<file path="config.mk">
export PLATFORM = ihp-sg13g2
export DESIGN_NAME = tero_sequencer
export DESIGN_NICKNAME = d
export VERILOG_FILES = /design/src/rtl/tero_sequencer.sv
export SDC_FILE = /design/constraint.sdc
export NUM_CORES = 1
export LEC_CHECK = 0
export BUFFER_PORTS_ARGS = -buffer_cell sg13g2_buf_4
export CAP_MARGIN = 20
export CORE_AREA = 18 18 81 84
export DETAILED_ROUTE_END_ITERATION = 12
export DIE_AREA = 0 0 99 102
export PLACE_DENSITY = 0.67
export REMOVE_ABC_BUFFERS = 1
export SYNTH_ARGS = -nofsm -noshare
export SYNTH_HDL_FRONTEND = slang
export SYNTH_SLANG_ARGS = --single-unit
</file>
<file path="constraint.sdc">
create_clock -name clk -period 1.9 [get_ports clk]
set_input_delay 0.57 -clock clk [delete_from_list [all_inputs] [get_ports clk]]
set_output_delay 0.57 -clock clk [all_outputs]
set_load 0.05 [all_outputs]
</file>
<file path="src/rtl/tero_sequencer.sv">
// rtl/tero_sequencer.sv - challenge-driven loop sequencer for the TERO PUF array
//
// Purpose: on start, latch a challenge and walk every TERO loop exactly once in a
// challenge-dependent order (XOR-scrambled, optionally reversed). Each loop is held
// for NUM_ROUNDS measurements; the measurement unit steps the walk with advance.
//
// Ports:
//   clk          system clock, rising edge
//   reset        asynchronous active-low reset
//   start        one-cycle run request, honoured in IDLE or DONE
//   challenge_in challenge, sampled with an accepted start
//   advance      measurement of the current loop_sel is complete
//   abort        synchronous cancel back to IDLE, highest priority
//   loop_sel     loop to enable/measure
//   sel_valid    loop_sel is valid (ACTIVE)
//   round_idx    round within the current loop
//   seq_idx      position within the sequence
//   last         current step is the final loop and final round
//   busy         run in progress (ACTIVE)
//   done         run finished (DONE), held until start/abort/reset
module tero_sequencer #(
    parameter int NUM_LOOPS      = 32,
    parameter int CHALLENGE_BITS = 8,
    parameter int NUM_ROUNDS     = 1,
    localparam int LOOP_BITS     = $clog2(NUM_LOOPS),
    localparam int ROUND_BITS    = (NUM_ROUNDS > 1) ? $clog2(NUM_ROUNDS) : 1
) (
    input  logic                      clk,
    input  logic                      reset,
    input  logic                      start,
    input  logic [CHALLENGE_BITS-1:0] challenge_in,
    input  logic                      advance,
    input  logic                      abort,
    output logic [LOOP_BITS-1:0]      loop_sel,
    output logic                      sel_valid,
    output logic [ROUND_BITS-1:0]     round_idx,
    output logic [LOOP_BITS-1:0]      seq_idx,
    output logic                      last,
    output logic                      busy,
    output logic                      done
);

    typedef enum logic [1:0] {
        ST_IDLE   = 2'd0,
        ST_ACTIVE = 2'd1,
        ST_DONE   = 2'd2
    } state_t;

    localparam logic [LOOP_BITS-1:0]  SEQ_MAX   = LOOP_BITS'(NUM_LOOPS - 1);
    localparam logic [ROUND_BITS-1:0] ROUND_MAX = ROUND_BITS'(NUM_ROUNDS - 1);

    state_t                state;
    state_t                state_nxt;
    logic [LOOP_BITS-1:0]  mask;
    logic [LOOP_BITS-1:0]  mask_nxt;
    logic                  rev;
    logic                  rev_nxt;
    logic [LOOP_BITS-1:0]  seq_nxt;
    logic [ROUND_BITS-1:0] round_nxt;
    logic [LOOP_BITS-1:0]  loop_sel_nxt;
    logic                  seq_at_max;
    logic                  round_at_max;

    // NUM_LOOPS is a power of two, so NUM_LOOPS-1-pos is just the bitwise
    // complement of pos at LOOP_BITS width.
    function automatic logic [LOOP_BITS-1:0] map_loop(
        input logic [LOOP_BITS-1:0] pos,
        input logic [LOOP_BITS-1:0] m,
        input logic                 r
    );
        return (r ? ~pos : pos) ^ m;
    endfunction

    assign seq_at_max   = (seq_idx == SEQ_MAX);
    assign round_at_max = (round_idx == ROUND_MAX);

    always_comb begin
        state_nxt    = state;
        mask_nxt     = mask;
        rev_nxt      = rev;
        seq_nxt      = seq_idx;
        round_nxt    = round_idx;
        loop_sel_nxt = loop_sel;

        if (abort) begin
            state_nxt    = ST_IDLE;
            seq_nxt      = '0;
            round_nxt    = '0;
            loop_sel_nxt = '0;
        end else begin
            case (state)
                ST_IDLE, ST_DONE: begin
                    if (start) begin
                        mask_nxt     = challenge_in[LOOP_BITS-1:0];
                        rev_nxt      = challenge_in[LOOP_BITS];
                        seq_nxt      = '0;
                        round_nxt    = '0;
                        loop_sel_nxt = map_loop('0, mask_nxt, rev_nxt);
                        state_nxt    = ST_ACTIVE;
                    end
                end
                ST_ACTIVE: begin
                    if (advance) begin
                        if (!round_at_max) begin
                            round_nxt = round_idx + ROUND_BITS'(1);
                        end else begin
                            round_nxt = '0;
                            // The final step ends the run; seq_idx and loop_sel
                            // keep their last values instead of wrapping.
                            if (seq_at_max) begin
                                state_nxt = ST_DONE;
                            end else begin
                                seq_nxt      = seq_idx + LOOP_BITS'(1);
                                loop_sel_nxt = map_loop(seq_nxt, mask, rev);
                            end
                        end
                    end
                end
                default: begin
                    state_nxt = ST_IDLE;
                end
            endcase
        end
    end

    always_ff @(posedge clk or negedge reset) begin
        if (!reset) begin
            state     <= ST_IDLE;
            mask      <= '0;
            rev       <= 1'b0;
            seq_idx   <= '0;
            round_idx <= '0;
            loop_sel  <= '0;
        end else begin
            state     <= state_nxt;
            mask      <= mask_nxt;
            rev       <= rev_nxt;
            seq_idx   <= seq_nxt;
            round_idx <= round_nxt;
            loop_sel  <= loop_sel_nxt;
        end
    end

    assign sel_valid = (state == ST_ACTIVE);
    assign busy      = (state == ST_ACTIVE);
    assign done      = (state == ST_DONE);
    assign last      = (state == ST_ACTIVE) && seq_at_max && round_at_max;

    // Challenge bits above the reverse flag do not affect the sequence.
    generate
        if (CHALLENGE_BITS > LOOP_BITS + 1) begin : g_spare_challenge
            logic unused_challenge_hi;
            assign unused_challenge_hi = ^challenge_in[CHALLENGE_BITS-1:LOOP_BITS+1];
        end
    endgenerate

endmodule

</file>
After elaboration in Yosys (flattened, before gate mapping). Cells that the tools add are included.

Register bits: 19. Bits in latches: 0. Bits in writable memories: 0. ROM bits: 0. Bits of input ports: 13. Output and inout port bits: 15. Word-level logic and storage cells: 55. Memories: 0.

Add/sub/neg operators: 2. Multiply operators: 0. Div/mod/pow operators: 0. $lt $le $gt $ge: 0. Equality and inequality tests: 8. Shifts and indexed selects: 0. Multiplexer cells: 25. Bitwise operators: 5. Reduce and logical (&&, ||, !) cells: 9.

Operators with widths (count): $mux W5 (12); $pmux W5 S2 (2); $ne A3 B3 Y1 const B (4); $mux W2 (5); $xor A5 B5 Y5 (2); $reduce_and A3 Y1 (2); $add A5 B1 Y5 const B (1); $eq A5 B5 Y1 const B (1); $not A5 Y5 (1); $reduce_and A5 Y1 (1); $mux W1 (4); $pmux W2 S2 (1); $reduce_and A4 Y1 (1); $ne A3 B2 Y1 const B (1); $reduce_bool A3 Y1 (1); $eq A2 B1 Y1 const B (1); $eq A2 B2 Y1 const B (1); $logic_and A1 B1 Y1 (2); $logic_not A2 Y1 (1); $not A1 Y1 (2); $pmux W1 S2 (1); $reduce_or A2 Y1 (1); $add A1 B1 Y1 const B (1).

Logic depth before layout (Yosys ltp). Gate-level depths: netlist of run 1.

Word-level depth: 9. Depth in mapped cells: 6. Mapped depth without buffers: 6.

Worst setup path before layout of run 1. Ideal clock, no wire load.

Path kind: register to output. Start: register seq_idx[0]. End: output port last. Data arrival time: 1.127 ns. Data required time: 1.330 ns. Path slack: 0.203 ns. Stages on the path, launching flop included: 4. Path buffers: 0. Cell sequence: dfrbpq_1 nand4_1 or2_1 nor2_1.

Cells in the longest elaborated chain, start to end: 3.

RTL lines: from (decl) (RTL line 37) `output logic [LOOP_BITS-1:0] seq_idx,`; from (signal assigned) (RTL line 138) `seq_idx <= seq_nxt;`; $eq A5 B5 Y1 (RTL line 74) `assign seq_at_max = (seq_idx == SEQ_MAX);`; $logic_and A1 B1 Y1 (2 in series) (RTL line 147) `assign last = (state == ST_ACTIVE) && seq_at_max && round_at_max;`; to (decl) (RTL line 38) `output logic last,`.

No other way between the ends.

Final worst setup path of run 1.
Start: register seq_idx[1]. End: output port last.

The elaborated chain is that of the path after synthesis.

==> results of run 1 <==
final timing paths:
kind	to	slack, ns	depth (start not counted)
max	last	0.20	4
min	loop_sel[4]$_DFFE_PN0P_	0.29	2
max reg2reg	loop_sel[3]$_DFFE_PN0P_	0.33	7
min reg2reg	loop_sel[4]$_DFFE_PN0P_	0.29	2
max in group asynchronous	loop_sel[3]$_DFFE_PN0P_	1.04	2
min in group asynchronous	loop_sel[0]$_DFFE_PN0P_	0.57	1
state kept, by name, indices dropped and copies added (netlist names):
| signal | flops |
|---|---|
| rev | 1 |
| mask | 5 |
| state | 2 |
| seq_idx | 5 |
| loop_sel | 5 |
report_power, final:
group | internal [mW] | switching [mW]
clock | 0.0553 | 0.0827
sequential | 0.561 | 0.0201
combinational | 0.0833 | 0.0938
total | 0.700 | 0.197
per-stage QoR:
step,instances,hold WS [ns]
finish,134,0.291
global route,134,0.310
CTS,134,0.295
detailed placement,127,0.280
global placement,127,0.275
floorplan,97,0.307
per-layer routing:
| layer | wire (um) | part of all wire | up-vias | GRT usage |
|---|---|---|---|---|
| Metal3 | 1290 | 0.41 | 6 | 0.0743 |
| Metal2 | 1870 | 0.59 | 345 | 0.126 |
| Metal1 | - | - | 415 | - |
| Metal4 | 13 | 0.0041 | 0 | 0 |
| Metal5 | 0 | 0 | - | 0 |
critical path, cell delays in order (launching register included):
cell and delay (ns):
dfrbpq_1 0.28, nand4_1 0.23, or2_1 0.21, nor2_1 0.08, buf_4 0.14
synthesized netlist by cell type (2+ instances only):
library cell | instances | area, sq um
inv_1 | 5 | 27.2
a21o_1 | 3 | 38.1
xor2_1 | 6 | 87.1
nor2_1 | 4 | 29.0
nand2_2 | 4 | 43.5
dfrbpq_1 | 18 | 882
buf_1 | 4 | 29.0
nand2b_1 | 5 | 45.4
nand2_1 | 4 | 29.0
nand3_1 | 2 | 18.1
nor3_1 | 3 | 27.2
mux2_1 | 6 | 109
a21oi_1 | 8 | 72.6
xnor2_1 | 12 | 174
nand4_1 | 2 | 21.8
o21ai_1 | 11 | 99.8
logic make-up after synthesis:
logic type	after synthesis
flops	18
other cells	1
compound gates	23
xor+xnor	18
buf+inv	10
mux	6
simple gates	26
cells in the final DEF (no fill, tap or decap), types with 5 or more instances in the layout:
master	Yosys	final
xor2_1	6	6
dfrbpq_1	18	18
xnor2_1	12	12
buf_4	0	24
a21oi_1	8	8
buf_1	4	6
mux2_1	6	6
buf_2	0	5
o21ai_1	11	11
nand2b_1	5	5
inv_1	5	7
cell type report:
class | instances | area, sq um
fillers | 235 | 1820
flip-flops and latches | 18 | 882
multi-input cells | 73 | 827
repair buffers | 30 | 392
clock buffers | 5 | 45.4
inverters | 5 | 27.2
clock inverters | 2 | 10.9
tie cells | 1 | 7.26
==> impl_metrics.py, run 1 <==
metrics = {
    "routing": {
        "drcViolationCount": 0,
        "first_iter_violations": 44,
        "antenna_left": 0,
        "viasPerCell": 5.72,
        "drtPass1Iterations": 4,
        "drt-total-wl_mm": 3.17,
        "wl_per_cell_um": 23.6,
        "vias": 766,
    },
    "sta": {
        "drv_fanout": 0,
        "fmax_mhz": 587,
        "finalCriticalPeriod_ns": 1.70,
        "hold_viol_final": 0,
        "fin_ws_ns": 0.196,
        "setup_viol": 0,
        "finalCritPeriodShare": 0.897,
        "slew_headroom": 0.866,
        "rsz0062_at_grt": "no",
        "clock-skew-final_ns": 0.00734,
        "tightest_slew_ns": 0.336,
        "maxSlewViolCount": 0,
        "tns_ns": 0,
    },
    "synthesis": {
        "synth_seq_area_share": 0.491,
        "synthSimpleGateAreaFrac": 0.129,
        "postSynthAreaPerCell_sq_um": 17.6,
        "synth_area_sq_um": 1800,
        "synth_compound_area_frac": 0.125,
        "synth_ff_type": "dfrbpq_1",
        "ys_types": 21,
        "synth_xor_area_frac": 0.145,
        "ys_ff_latch": 18,
        "synth_comb_area_leader": "XOR/XNOR gates",
        "synthCells": 102,
        "yosysWarnings": 1,
        "synth_mux_area_frac": 0.0606,
    },
    "pwr": {
        "ir_drop_mv": 2.00,
        "p_leak_nw": 125,
        "powerDensity_nw_per_um2": 409,
        "totalPowerFinal_mw": 0.897,
    },
    "clocking": {
        "cts_tree": "done",
        "cts_buffer_depth": 2,
        "cts_buffers": 5,
        "clk_latency_ns": 0.20,
        "hold_buffers": 0,
        "ctsHtreeMaxLevel": 2,
        "clk_pin_slew_ns": 0.05,
        "clock-sinks": 18,
        "postCtsSetupRepairBufs": 0,
        "cts_resized": 0,
        "clockRootBuffer": "buf_2",
    },
    "cells_and_area": {
        "num_antenna_cells": 0,
        "fin_util": 0.547,
        "syn_to_final_growth_pct": 22.0,
        "drive_above_1_share": 0.246,
        "final_cell_area_sq_um": 2190,
        "fin_nets": 147,
    },
    "worst_setup_path": {
        "arrival_ns": 1.13,
        "worstPathRequired_ns": 1.33,
        "critPathLaunch": "seq_idx[1]$_DFFE_PN0P_",
        "cp_max_fo": 8,
        "end_kind": "primary output",
        "critPathKind": "flip-flop to primary output",
        "startpoint_type": "flip-flop",
        "timing.rr.start": "seq_idx[1]$_DFFE_PN0P_",
    },
    "placed_design": {
        "dpl_worst_slack_ns": 0.333,
        "hpwl_mm": 2.55,
        "io_buffers": 24,
        "gp_congestion": 0.455,
        "dpl_cell_area_sq_um": 2140,
    },
    "global_routing": {
        "grt_util_all_layers": 0.0488,
        "antenna_found_initial": 0,
        "grt_pass1_wl_mm": 5.26,
        "grt_pass1_vias": 831,
        "grt_overflow": 0,
        "grt_max_degree": 9,
    },
    "die": {
        "io_pins": 28,
        "coreArea_sq_um": 4010,
        "initial_utilization": 0.448,
        "tap-cell-count": 0,
        "die_h_um": 102,
        "rows": 17,
        "die_w_um": 99,
        "die-area_sq_um": 10100,
    },
    "run_status": {
        "outcome": "completed",
    },
    "job": {
        "max_cap_viol_count": 0,
    },
    "min_path": {
        "hp-start": "loop_sel[4]$_DFFE_PN0P_",
        "hold_path.class": "flip-flop to flip-flop",
    },
}
Power figures use the tool's default switching activity.
==> inputs of run 2 (changes only) <==
- CORE_AREA: 18 18 81 84 -> 30 30 93 96
- DIE_AREA: 0 0 99 102 -> 0 0 123 126
==> impl_metrics.py, run 2 (synthesis results as in run 1) <==
metrics = {
    "die": {
        "coreArea_sq_um": 4010,
        "tap-cell-count": 0,
        "die_h_um": 126,
        "initial_utilization": 0.448,
        "rows": 17,
        "die_w_um": 123,
        "io_pins": 28,
        "die-area_sq_um": 15500,
    },
    "routing": {
        "drcViolationCount": 0,
        "drt-total-wl_mm": 3.53,
        "viasPerCell": 5.58,
        "wl_per_cell_um": 25.4,
        "vias": 776,
        "first_iter_violations": 70,
        "antenna_left": 0,
        "drtPass1Iterations": 4,
    },
    "clocking": {
        "clk_pin_slew_ns": 0.05,
        "clock-sinks": 18,
        "clk_latency_ns": 0.21,
        "cts_buffer_depth": 2,
        "ctsHtreeMaxLevel": 2,
        "hold_buffers": 0,
        "cts_buffers": 5,
        "clockRootBuffer": "buf_2",
        "cts_tree": "done",
    },
    "worst_setup_path": {
        "worstPathRequired_ns": 1.33,
        "startpoint_type": "flip-flop",
        "crit_buf_inv": 2,
        "slowest_delay_ns": 0.29,
        "critical_path.top_delay_family": "simple AND/OR/NAND/NOR gates",
        "cp_max_fo": 8,
        "critPathKind": "flip-flop to primary output",
        "cpMaxStageDelayCell": "dfrbpq_1",
        "worstRegToRegCells": 8,
        "arrival_ns": 1.12,
        "end_kind": "primary output",
        "worstPathCellList": "nand4_1, buf_2, or2_1, nor2_1, buf_4",
        "cp.depth": 5,
    },
    "cells_and_area": {
        "drive_above_1_share": 0.245,
        "syn_to_final_growth_pct": 24.1,
        "num_antenna_cells": 0,
        "multiInputGateArea_sq_um": 827,
        "fin_nets": 152,
        "reg_top3": "loop_sel (5), mask (5), seq_idx (5)",
        "final_common_cell": "buf_4",
        "instances_no_fill": 139,
        "n_fill_cell": 221,
        "layout.area.seq_sq_um": 882,
        "final_cell_mix": "24 x buf_4, 18 x dfrbpq_1, 12 x xnor2_1",
    },
    "pwr": {
        "totalPowerFinal_mw": 0.907,
        "powerDensity_nw_per_um2": 407,
        "p_leak_nw": 124,
        "ir_drop_mv": 2.32,
    },
    "sta": {
        "finalCritPeriodShare": 0.887,
        "drv_fanout": 0,
        "hold_viol_final": 0,
        "maxSlewViolCount": 0,
        "slew_headroom": 0.859,
        "finalCriticalPeriod_ns": 1.69,
        "fmax_mhz": 593,
        "tns_ns": 0,
        "clock-skew-final_ns": 0.0137,
        "setup_viol": 0,
        "tightest_slew_ns": 0.353,
        "rsz0062_at_grt": "no",
    },
    "placed_design": {
        "gp_congestion": 0.494,
        "io_buffers": 24,
        "hpwl_mm": 2.84,
        "place_inst": 130,
    },
    "global_routing": {
        "grt_overflow": 0,
        "grt_max_degree": 9,
        "grt_pass1_vias": 825,
        "grt_pass1_wl_mm": 5.44,
        "antenna_found_initial": 0,
        "grt_util_all_layers": 0.0331,
    },
    "run_status": {
        "outcome": "completed",
    },
    "job": {
        "max_cap_viol_count": 0,
    },
    "min_path": {
        "hold_path.class": "flip-flop to flip-flop",
        "whs_path_depth": 2,
    },
}
run 2: cell types whose count changed in the layout (fill, tap and decap cells not counted):
cell	previous run	this run
buf_2	5	6
buf_1	6	10
run 2: final timing paths:
path                                          from                      end  slack (ns)
hold / removal             loop_sel[4]$_DFFE_PN0P_  loop_sel[4]$_DFFE_PN0P_        0.29
setup reg to reg            seq_idx[1]$_DFFE_PN0P_   seq_idx[2]$_DFFE_PN0P_        0.40
hold reg to reg            loop_sel[4]$_DFFE_PN0P_  loop_sel[4]$_DFFE_PN0P_        0.29
min in group asynchronous                    reset     state[1]$_DFFE_PN0P_        0.54
max in group asynchronous                    reset  loop_sel[0]$_DFFE_PN0P_        1.06
setup / recovery            seq_idx[1]$_DFFE_PN0P_                     last        0.21
run 2: timing repair:
item                                    4_1_cts  5_1_grt
endpoints found under the setup margin        0        1
setup buffers                                 0        2
endpoints found under the hold margin         0        0
resized for setup                             0        0
run 2: area by class of cell:
type / count / area share
Clock buffer: 5 / 0.0203
Clock inverter: 2 / 0.00488
Inverter: 5 / 0.0122
Multi-Input combinational cell: 73 / 0.371
Sequential cell: 18 / 0.395
Tie cell: 1 / 0.00325
Timing Repair Buffer: 35 / 0.193
run 2: worst reg2reg max path, stage by stage, from the launching register on:
cell and delay [ns]:
dfrbpq_1 0.29, nand4_1 0.14, buf_2 0.12, or2_1 0.14
a221oi_1 0.23, buf_1 0.20, buf_1 0.13, nand2_2 0.05
o21ai_1 0.05
run 2: metrics by stage:
step	worst slack (ns)	util	hold WS, ns	instance area [sq um]
detailed placement	0.316	0.538	0.282	2160
global placement	0.374	0.538	0.275	2160
CTS	0.115	0.552	0.297	2210
finish	0.214	0.556	0.292	2230
floorplan	0.133	-	0.307	1740
global route	0.128	0.556	0.315	2230
run 2: where the power goes:
| part | total (mW) | internal (mW) | switching (mW) |
|---|---|---|---|
| Clock | 0.145 | 0.0555 | 0.0899 |
| Sequential | 0.580 | 0.560 | 0.0199 |
| Combinational | 0.181 | 0.0846 | 0.0966 |
run 2: routing by layer:
metal / track usage / wire [um]
Metal2: 0.0896 / 2080
Metal3: 0.0482 / 1450
Metal4: 0 / 5
Metal5: 0 / 0
==> inputs of run 3 (changes only) <==
- RECOVER_POWER: not set -> 100
==> impl_metrics.py, run 3 (synthesis results as in run 1) <==
metrics = {
    "clocking": {
        "cts_tree": "done",
        "ctsHtreeMaxLevel": 2,
        "clock-sinks": 18,
        "clockRootBuffer": "buf_2",
        "cts_buffers": 5,
        "clk_pin_slew_ns": 0.05,
        "hold_buffers": 0,
        "clk_latency_ns": 0.21,
        "cts_buffer_depth": 2,
    },
    "sta": {
        "tightest_slew_ns": 0.351,
        "slew_headroom": 0.860,
        "setup_viol": 0,
        "rsz0062_at_grt": "no",
        "fin_ws_ns": 0.226,
        "drv_fanout": 0,
        "finalCritPeriodShare": 0.881,
        "maxSlewViolCount": 0,
        "clock-skew-final_ns": 0.0133,
        "hold_viol_final": 0,
        "finalCriticalPeriod_ns": 1.67,
        "fmax_mhz": 597,
        "tns_ns": 0,
    },
    "cells_and_area": {
        "num_antenna_cells": 0,
        "drive_above_1_share": 0.122,
        "final_cell_mix": "26 x buf_1, 18 x dfrbpq_1, 12 x xnor2_1",
        "final_common_cell": "buf_1",
        "syn_to_final_growth_pct": 17.8,
        "fin_nets": 152,
        "n_fill_cell": 235,
        "reg_top3": "loop_sel (5), mask (5), seq_idx (5)",
    },
    "job": {
        "max_cap_viol_count": 0,
    },
    "routing": {
        "vias": 767,
        "first_iter_violations": 94,
        "drtPass1Iterations": 4,
        "viasPerCell": 5.52,
        "drcViolationCount": 0,
        "antenna_left": 0,
        "drt-total-wl_mm": 3.49,
        "wl_per_cell_um": 25.1,
    },
    "worst_setup_path": {
        "startpoint_type": "flip-flop",
        "end_kind": "primary output",
        "worstPathRequired_ns": 1.33,
        "critPathKind": "flip-flop to primary output",
        "cp_max_fo": 8,
        "arrival_ns": 1.10,
        "worstRegToRegCells": 8,
    },
    "die": {
        "initial_utilization": 0.448,
        "die-area_sq_um": 15500,
        "io_pins": 28,
        "die_w_um": 123,
        "tap-cell-count": 0,
        "coreArea_sq_um": 4010,
        "rows": 17,
        "die_h_um": 126,
    },
    "global_routing": {
        "grt_overflow": 0,
        "grt_pass1_wl_mm": 5.44,
        "use_metal3": 0.0482,
        "grt_max_degree": 9,
        "top_usage_layer": "Metal2",
        "antenna_found_initial": 0,
        "metal2_usage": 0.0896,
        "grt_pass1_vias": 825,
        "grt_util_metal4": 0,
        "grt_util_all_layers": 0.0331,
    },
    "pwr": {
        "p_leak_nw": 127,
        "powerDensity_nw_per_um2": 421,
        "ir_drop_mv": 2.32,
    },
    "min_path": {
        "whs_path_depth": 2,
        "hold_path.class": "flip-flop to flip-flop",
    },
    "placed_design": {
        "hpwl_mm": 2.84,
        "io_buffers": 24,
        "dpl_worst_slack_ns": 0.316,
        "gp_congestion": 0.494,
    },
    "run_status": {
        "outcome": "completed",
    },
}
## run 3: per-layer routing
metal   vias to the layer above  part of all wire  wire length, um
Metal1                      427                 -                -
Metal2                      335              0.59             2040
Metal3                        5              0.41             1440
Metal4                        0            0.0029               10
Metal5                        -                 0                0
## run 3: layout make-up
cell class	instances	area [sq um]	area share
multi-input cells	73	824	0.389
clock inverters	2	10.9	0.00515
clock buffers	5	45.4	0.0214
flip-flops and latches	18	882	0.417
repair buffers	35	319	0.151
tie cells	1	7.26	0.00343
inverters	5	27.2	0.0129
## run 3: worst max-delay path: stages, from the launching register on
cell	delay, ns
dfrbpq_1	0.28
nand4_1	0.13
buf_1	0.12
or2_1	0.15
nor2_1	0.08
buf_4	0.15
## run 3: per-stage QoR
step                      hold slack (ns)  cell area (sq um)  cells  utilization  power, mW
after floorplan                     0.307               1740     97            -      0.704
after global placement              0.275               2160    130        0.538      0.767
after detailed placement            0.282               2160    130        0.538      0.772
after CTS                           0.297               2210    137        0.552      0.912
after global routing                0.310               2120    139        0.528      0.930
final                               0.290               2120    139        0.528      0.891
## run 3: where the power goes
group / total, mW / internal (mW) / switching, mW
Sequential: 0.579 / 0.560 / 0.0189
Combinational: 0.166 / 0.0707 / 0.0956
Clock: 0.146 / 0.0555 / 0.0899
## run 3: worst paths after layout
path,slack [ns],from,end
setup / recovery,0.23,seq_idx[1]$_DFFE_PN0P_,last
max in group asynchronous,1.02,reset,loop_sel[0]$_DFFE_PN0P_
hold / removal,0.29,loop_sel[4]$_DFFE_PN0P_,loop_sel[4]$_DFFE_PN0P_
setup reg to reg,0.41,seq_idx[1]$_DFFE_PN0P_,seq_idx[2]$_DFFE_PN0P_
hold reg to reg,0.29,loop_sel[4]$_DFFE_PN0P_,loop_sel[4]$_DFFE_PN0P_
min in group asynchronous,0.58,reset,state[1]$_DFFE_PN0P_
## run 3: repair_timing
item	in CTS	in global routing
setup endpoints to repair	0	1
resized for setup	0	0
setup buffers	0	2
